### config.mk
export PLATFORM = ihp-sg13g2
export DESIGN_NAME = enet_rmii_rx_deframer
export DESIGN_NICKNAME = d
export VERILOG_FILES = /design/src/rtl/enet_pkg.sv /design/src/rtl/enet_rx_samp_gen.sv /design/src/rtl/enet_rmii_rx_deframer.sv
export SDC_FILE = /design/constraint.sdc
export NUM_CORES = 1
export LEC_CHECK = 0
export BUFFER_PORTS_ARGS = -buffer_cell sg13g2_buf_2
export CAP_MARGIN = 20
export CORE_MARGIN = 17
export CORE_UTILIZATION = 60
export CTS_CLUSTER_SIZE = 7
export DETAILED_ROUTE_END_ITERATION = 10
export GPL_ROUTABILITY_DRIVEN = 0
export PLACE_DENSITY_LB_ADDON = 0.2
export SLEW_MARGIN = 20
export SYNTH_ARGS = -nofsm -noshare
export SYNTH_HDL_FRONTEND = slang
export SYNTH_SLANG_ARGS = --single-unit
### constraint.sdc
create_clock -name rmii_ref_clk -period 1.8 [get_ports rmii_ref_clk]
set_clock_uncertainty 0.05 [all_clocks]
set_input_delay 0.54 -clock rmii_ref_clk [delete_from_list [all_inputs] [get_ports rmii_ref_clk]]
set_output_delay 0.54 -clock rmii_ref_clk [all_outputs]
set_load 0.02 [all_outputs]
### src/rtl/enet_pkg.sv
// enet_pkg: encodings shared by the RMII receive and transmit paths.
package enet_pkg;

   typedef enum logic [2:0] {
      ST_IDLE          = 3'd0,
      ST_PREAMBLE      = 3'd1,
      ST_DATA          = 3'd2,
      ST_FALSE_CARRIER = 3'd3,
      ST_DRAIN         = 3'd4
   } rx_state_e;

   localparam logic [1:0] DIBIT_PRE      = 2'b01;
   localparam logic [1:0] DIBIT_SFD_LAST = 2'b11;
   localparam logic [1:0] DIBIT_FC       = 2'b10;

   localparam int OUT_W_NIBBLE = 4;
   localparam int OUT_W_BYTE   = 8;

endpackage

### src/rtl/enet_rx_samp_gen.sv
// enet_rx_samp_gen: RMII sample-enable generator (every clock at 100 Mb/s,
// every DIV_10T clocks at 10 Mb/s); a mode change restarts the divider.
module enet_rx_samp_gen #(
   parameter int DIV_10T = 10
) (
   input  logic clk_i,
   input  logic rst_n_i,
   input  logic mode_10t_i,
   output logic samp_en_o,
   output logic mode_chg_o
);

   localparam int CW = (DIV_10T > 1) ? $clog2(DIV_10T) : 1;
   localparam logic [CW-1:0] DIV_LAST = CW'(DIV_10T - 1);

   logic          mode_q;
   logic [CW-1:0] div_cnt_q, div_cnt_d;

   assign mode_chg_o = (mode_10t_i != mode_q);

   always_comb begin
      div_cnt_d = '0;
      samp_en_o = 1'b0;
      if (!mode_chg_o) begin
         if (mode_q) begin
            samp_en_o = (div_cnt_q == DIV_LAST);
            div_cnt_d = samp_en_o ? '0 : div_cnt_q + 1'b1;
         end else begin
            samp_en_o = 1'b1;
         end
      end
   end

   always_ff @(posedge clk_i) begin
      if (!rst_n_i) begin
         mode_q    <= 1'b0;
         div_cnt_q <= '0;
      end else begin
         mode_q    <= mode_10t_i;
         div_cnt_q <= div_cnt_d;
      end
   end

endmodule

### src/rtl/enet_rmii_rx_deframer.sv
// enet_rmii_rx_deframer: RMII RX preamble/SFD stripper and dibit-to-word assembler.
// Optional statistics counters are built when ENET_RX_STAT_EN is defined.
//
// state            | meaning
// ST_IDLE          | no carrier; waiting for preamble or false-carrier dibit
// ST_PREAMBLE      | receiving 01 dibits, waiting for the 11 that ends the SFD
// ST_DATA          | assembling payload dibits into words
// ST_FALSE_CARRIER | carrier opened with 10; waiting for it to end
// ST_DRAIN         | jabber abort reported; discarding until carrier ends
module enet_rmii_rx_deframer import enet_pkg::*; #(
   parameter int SYNC_LV   = 2,
   parameter int OUT_W     = 8,
   parameter int DIV_10T   = 10,
   parameter int MAX_WORDS = 1536
) (
   input  logic             rmii_ref_clk,
   input  logic             rst_ref_n,
   input  logic             rmii_10T,
   input  logic             rmii_rx_crs_dv,
   input  logic [1:0]       rmii_rxd,
`ifdef ENET_RX_STAT_EN
   input  logic             stat_clr,
   output logic [15:0]      stat_frames,
   output logic [15:0]      stat_errs,
   output logic [15:0]      stat_fc,
`endif
   output logic [OUT_W-1:0] rx_data,
   output logic             rx_valid,
   output logic             rx_sof,
   output logic             rx_eof,
   output logic             rx_err,
   output logic             rx_false_carrier
);

   localparam int DIBITS = (OUT_W == OUT_W_NIBBLE) ? OUT_W_NIBBLE / 2 : OUT_W_BYTE / 2;
   localparam logic [1:0]  CNT_LAST = 2'(DIBITS - 1);
   localparam logic [10:0] WC_MAX   = 11'(MAX_WORDS);

   logic [SYNC_LV-1:0]      sync_dv_q;
   logic [SYNC_LV-1:0][1:0] sync_rxd_q;
   logic                    s_dv, d_dv_q;
   logic [1:0]              s_rxd, d_rxd_q;
   logic                    samp_en, mode_chg, commit, end_c;

   rx_state_e        state_q, state_d;
   logic [1:0]       cnt_q, cnt_d;
   logic [OUT_W-1:0] asm_q, asm_d, data_q, data_d, word;
   logic [10:0]      wc_q, wc_d, wc_inc;
   logic             sof_pend_q, sof_pend_d, jab_q, jab_d;
   logic             valid_q, valid_d, sof_q, sof_d, eof_q, eof_d;
   logic             err_q, err_d, fc_q, fc_d;

   enet_rx_samp_gen #(.DIV_10T(DIV_10T)) u_samp_gen (
      .clk_i      (rmii_ref_clk),
      .rst_n_i    (rst_ref_n),
      .mode_10t_i (rmii_10T),
      .samp_en_o  (samp_en),
      .mode_chg_o (mode_chg)
   );

   assign s_dv   = sync_dv_q[SYNC_LV-1];
   assign s_rxd  = sync_rxd_q[SYNC_LV-1];
   // Looking one sample back and one ahead rides over CRS_DV toggling at end of frame.
   assign commit = samp_en & (d_dv_q | s_dv);
   assign end_c  = samp_en & ~d_dv_q & ~s_dv;
   assign wc_inc = (wc_q == 11'h7FF) ? wc_q : wc_q + 11'd1;

   always_comb begin
      state_d    = state_q;
      cnt_d      = cnt_q;
      asm_d      = asm_q;
      data_d     = data_q;
      wc_d       = wc_q;
      sof_pend_d = sof_pend_q;
      jab_d      = jab_q;
      valid_d    = 1'b0;
      sof_d      = 1'b0;
      eof_d      = 1'b0;
      err_d      = 1'b0;
      fc_d       = 1'b0;
      word       = asm_q;
      word[{cnt_q, 1'b0} +: 2] = d_rxd_q;
      unique case (state_q)
         ST_IDLE: begin
            if (samp_en && s_dv) begin
               if (s_rxd == DIBIT_PRE)     state_d = ST_PREAMBLE;
               else if (s_rxd == DIBIT_FC) state_d = ST_FALSE_CARRIER;
            end
         end
         ST_PREAMBLE: begin
            if (commit) begin
               if (d_rxd_q == DIBIT_SFD_LAST) begin
                  state_d    = ST_DATA;
                  cnt_d      = '0;
                  asm_d      = '0;
                  wc_d       = '0;
                  sof_pend_d = 1'b1;
               end else if (d_rxd_q != DIBIT_PRE) begin
                  state_d = ST_IDLE;
               end
            end else if (end_c) begin
               state_d = ST_IDLE;
            end
         end
         ST_DATA: begin
            if (jab_q) begin
               eof_d   = 1'b1;
               err_d   = 1'b1;
               jab_d   = 1'b0;
               state_d = ST_DRAIN;
            end else if (commit) begin
               asm_d = word;
               if (cnt_q == CNT_LAST) begin
                  valid_d    = 1'b1;
                  sof_d      = sof_pend_q;
                  data_d     = word;
                  sof_pend_d = 1'b0;
                  cnt_d      = '0;
                  wc_d       = wc_inc;
                  jab_d      = (wc_inc >= WC_MAX);
               end else begin
                  cnt_d = cnt_q + 2'd1;
               end
            end else if (end_c) begin
               eof_d   = 1'b1;
               err_d   = (cnt_q != 2'd0) || sof_pend_q;
               state_d = ST_IDLE;
            end
         end
         ST_FALSE_CARRIER: begin
            if (end_c) begin
               fc_d    = 1'b1;
               state_d = ST_IDLE;
            end
         end
         ST_DRAIN: begin
            if (end_c) state_d = ST_IDLE;
         end
         default: state_d = ST_IDLE;
      endcase
      if (mode_chg) begin
         state_d    = ST_IDLE;
         cnt_d      = '0;
         sof_pend_d = 1'b0;
         jab_d      = 1'b0;
         eof_d      = 1'b0;
         err_d      = 1'b0;
      end
   end

   always_ff @(posedge rmii_ref_clk) begin
      if (!rst_ref_n) begin
         sync_dv_q  <= '0;
         sync_rxd_q <= '0;
         d_dv_q     <= 1'b0;
         d_rxd_q    <= '0;
         state_q    <= ST_IDLE;
         cnt_q      <= '0;
         asm_q      <= '0;
         data_q     <= '0;
         wc_q       <= '0;
         sof_pend_q <= 1'b0;
         jab_q      <= 1'b0;
         valid_q    <= 1'b0;
         sof_q      <= 1'b0;
         eof_q      <= 1'b0;
         err_q      <= 1'b0;
         fc_q       <= 1'b0;
      end else begin
         sync_dv_q  <= {sync_dv_q[SYNC_LV-2:0], rmii_rx_crs_dv};
         sync_rxd_q <= {sync_rxd_q[SYNC_LV-2:0], rmii_rxd};
         if (samp_en) begin
            d_dv_q  <= s_dv;
            d_rxd_q <= s_rxd;
         end
         state_q    <= state_d;
         cnt_q      <= cnt_d;
         asm_q      <= asm_d;
         data_q     <= data_d;
         wc_q       <= wc_d;
         sof_pend_q <= sof_pend_d;
         jab_q      <= jab_d;
         valid_q    <= valid_d;
         sof_q      <= sof_d;
         eof_q      <= eof_d;
         err_q      <= err_d;
         fc_q       <= fc_d;
      end
   end

   assign rx_data          = data_q;
   assign rx_valid         = valid_q;
   assign rx_sof           = sof_q;
   assign rx_eof           = eof_q;
   assign rx_err           = err_q;
   assign rx_false_carrier = fc_q;

`ifdef ENET_RX_STAT_EN
   logic [15:0] frames_q, errs_q, fc_cnt_q;

   always_ff @(posedge rmii_ref_clk) begin
      if (!rst_ref_n || stat_clr) begin
         frames_q <= '0;
         errs_q   <= '0;
         fc_cnt_q <= '0;
      end else begin
         if (eof_q && !err_q && frames_q != 16'hFFFF) frames_q <= frames_q + 16'd1;
         if (eof_q && err_q && errs_q != 16'hFFFF)    errs_q   <= errs_q + 16'd1;
         if (fc_q && fc_cnt_q != 16'hFFFF)            fc_cnt_q <= fc_cnt_q + 16'd1;
      end
   end

   assign stat_frames = frames_q;
   assign stat_errs   = errs_q;
   assign stat_fc     = fc_cnt_q;
`endif

endmodule

==> metrics.csv <==
stage,metric,value,unit
grt,antenna_found_initial,0,
die,dieWidth,125.0,µm
yosys,synth-simple-area-share,25.17,%
die,initial_core_util,63.32,%
worst_setup_path,crit_chain,nor2b_2 > nand4_1 > a21oi_2 > buf_1 > nand2_1 > a21oi_1,
grt,grt_usage,7.292,%
layout,final_cell_mix,"51 x dfrbpq_1, 51 x tiehi, 30 x nand2_1, 30 x o21ai_1, 28 x nor2_1",
power,power,2.037,mW
clock_tree,clkTransAtPathRegs,0.05,ns
routing,drc,0,
timing,hold_slack,0.2140,ns
layout,drive_gt1_share,10.63,%
timing,worst_pin_slew,0.3512,ns
yosys,ys.flop_type,dfrbpq_1,
clock_tree,cts_resized,0,
yosys,syn_area,4968,µm²
yosys,synth_comb_area_leader,simple AND/OR/NAND/NOR gates,
worst_setup_path,end_kind,register,
placement,dp_hpwl,6.064,mm
clock_tree,cts_tree,built,
power,ir_worst_vdd,3.561,mV
clock_tree,cts_buffers,9,
yosys,syn_avg_cell_area,16.23,µm²
grt,metal3_usage,10.91,%
clock_tree,clk_path_buf_depth,2,
grt,grt.busiest_layer,Metal2,
job,cap_viol_max_count,0,
power,p_comb_share,2.9,%
yosys,yosysWarningCount,1,
yosys,muxShareOfSynthArea,1.461,%
clock_tree,ctsHoldBuffers,0,
grt,grt_use_metal2,19.33,%
routing,routed_wl,7.913,mm
die,core,7845,µm²
die,num_io_pins,19,
worst_setup_path,critPathMaxFanout,8,
routing,vias,2317,
layout,fin_area,5628,µm²
power,p_int,1.745,mW
timing,hold_viol,0,
timing,finalMaxSlewViolations,0,
clock_tree,htree_levels,3,
grt,gr-usage-metal4,0,%
timing,max_freq,643.8,MHz
worst_setup_path,worstSetupStartpointType,register,
grt,grt_pass1_wl,13.08,mm
routing,dr.pass1.iters,4,
placement,io_buffers,18,
timing,finalSetupTns,0,ns
worst_setup_path,critPathArrivalTime,1.61,ns
layout,syn_to_final_growth,13.29,%
routing,vias_per_cell,5.866,
yosys,synth_xor_area_share,0.5844,%
yosys,yosysSeqAreaShare,50.29,%
timing,setup_viol,0,
yosys,synth_seq_cells,51,
min_path,hp-class,register to register,
routing,drt_iter0_markers,107,
power,p_per_area,362.0,nW/µm²
power,power_switching,0.2920,mW
routing,wl_per_cell,20.03,µm
clock_tree,clockRootBuffer,buf_4,
grt,grt_overflow,0,
routing,route.antenna.remaining_nets,0,
clock_tree,clock_sinks,51,
timing,drv_fanout,0,
outcome,outcome,"complete, no violations",
placement,dpl_cell_area,5470,µm²
worst_setup_path,critical-path-top-delay-family,simple AND/OR/NAND/NOR gates,
die,tap_cells,0,
power,leakagePower,159.7,nW
power,p_sw_share,14.33,%
yosys,synth_compound_area_share,15.56,%
layout,nets,398,
timing,rsz0062_at_grt,false,
worst_setup_path,slowest_stage,nand4_1,
worst_setup_path,cp.required,1.86,ns
die,dieArea,15620,µm²
power,clkPwrFrac,21.6,%
timing,fin_crit,1.553,ns
timing,slew_headroom,86.00,%
grt,first_global_vias,2293,
worst_setup_path,path_class,register to register,
clock_tree,clock_latency,0.24,ns
worst_setup_path,worst-path-buf-inv,1,
die,die_h,125.0,µm
power,pwr-share-seq,75.5,%
yosys,postSynthCellCount,306,
die,num_rows,23,
timing,fin_crit_sh,86.29,%
worst_setup_path,crit_path_max_incr_delay,0.34,ns
grt,grt_max_degree,9,
layout,diodes,0,
yosys,synth.distinct_cells,34,
clock_tree,cts_setup_buffers,0,
-- final cells by class --
cell class,count,area (µm²)
Multi-Input combinational cell,216,2125
Clock inverter,5,27.22
Tie cell,51,370.1
Sequential cell,51,2498
Timing Repair Buffer,48,391.9
Clock buffer,9,130.6
Inverter,15,85.28
Fill cell,377,2217
-- synthesized netlist by cell type (2+ instances only) --
master	number	area share [%]
a21o_1	6	1.5
a21oi_1	20	3.7
a221oi_1	12	3.5
a22oi_1	5	1.1
and2_1	14	2.6
and3_1	5	1.3
and4_1	2	0.58
buf_1	11	1.6
buf_2	2	0.37
buf_4	8	2.3
dfrbpq_1	51	50
inv_1	13	1.4
inv_2	2	0.29
mux2_1	4	1.5
nand2_1	30	4.4
nand2b_1	9	1.6
nand3_1	8	1.5
nand4_1	13	2.8
nor2_1	28	4.1
nor2b_1	4	0.73
nor2b_2	3	0.77
nor3_1	7	1.3
nor3_2	4	1.3
nor4_1	3	0.66
o21ai_1	30	5.5
or2_1	3	0.55
xnor2_1	2	0.58
-- state kept, by name, indices dropped and copies added (netlist names) --
register              cells
asm_q                     6
state_q                   3
sof_pend_q                1
rx_false_carrier          1
wc_q                     11
rx_err                    1
cnt_q                     2
u_samp_gen.mode_q         1
s_rxd                     2
sync_rxd_q                2
rx_data                   8
sync_dv_q                 2
jab_q                     1
d_rxd_q                   2
u_samp_gen.div_cnt_q      4
rx_eof                    1
d_dv_q                    1
rx_sof                    1
rx_valid                  1
-- power by group through the flow --
stage | logic, mW | registers (mW) | clock network [mW]
4_1_cts | 0.0562 | 1.54 | 0.450
3_5_place_dp | 0.0560 | 1.56 | 0
3_3_place_gp | 0.0546 | 1.56 | 0
6_report | 0.0587 | 1.54 | 0.439
2_1_floorplan | 0.0413 | 1.56 | 0
5_1_grt | 0.0662 | 1.54 | 0.497
-- stage by stage --
| stage | setup slack (ns) | utilization, % | std cells |
|---|---|---|---|
| floorplan | 0.1768 | - | 356 |
| global placement | 0.1473 | 69.73 | 381 |
| detailed placement | 0.1057 | 69.73 | 381 |
| CTS | 0.2693 | 71.74 | 395 |
| global route | 0.1333 | 71.74 | 395 |
| finish | 0.2467 | 71.74 | 395 |
-- worst paths after layout --
path                                start                      end  slack, ns  cells past startpoint
hold reg to reg   sync_dv_q[0]$_SDFF_PN0_  sync_dv_q[1]$_SDFF_PN0_       0.21                      1
setup reg to reg  state_q[1]$_SDFFE_PP0P_  rx_data[1]$_SDFFE_PN0P_       0.25                      6
hold / removal    sync_dv_q[0]$_SDFF_PN0_  sync_dv_q[1]$_SDFF_PN0_       0.21                      1
setup / recovery  state_q[1]$_SDFFE_PP0P_  rx_data[1]$_SDFFE_PN0P_       0.25                      6
-- routing by layer --
metal / part of all wire (%) / wire length (µm) / vias up
Metal5: 0 / 0 / -
Metal4: 2.9 / 229 / 0
Metal3: 42 / 3319 / 64
Metal2: 55 / 4364 / 1017
Metal1: - / - / 1236
-- cells by family (layout without fill, tap and decap cells) --
family | count (synthesis) | count (layout)
DFF | 51 | 51
muxes | 4 | 4
AOI/OAI and AO/OA | 74 | 74
other | 1 | 51
and+or+nand+nor | 136 | 136
buffers and inverters | 38 | 77
xor gates and xnor gates | 2 | 2
Note: power is estimated with default switching activity, not from simulation.
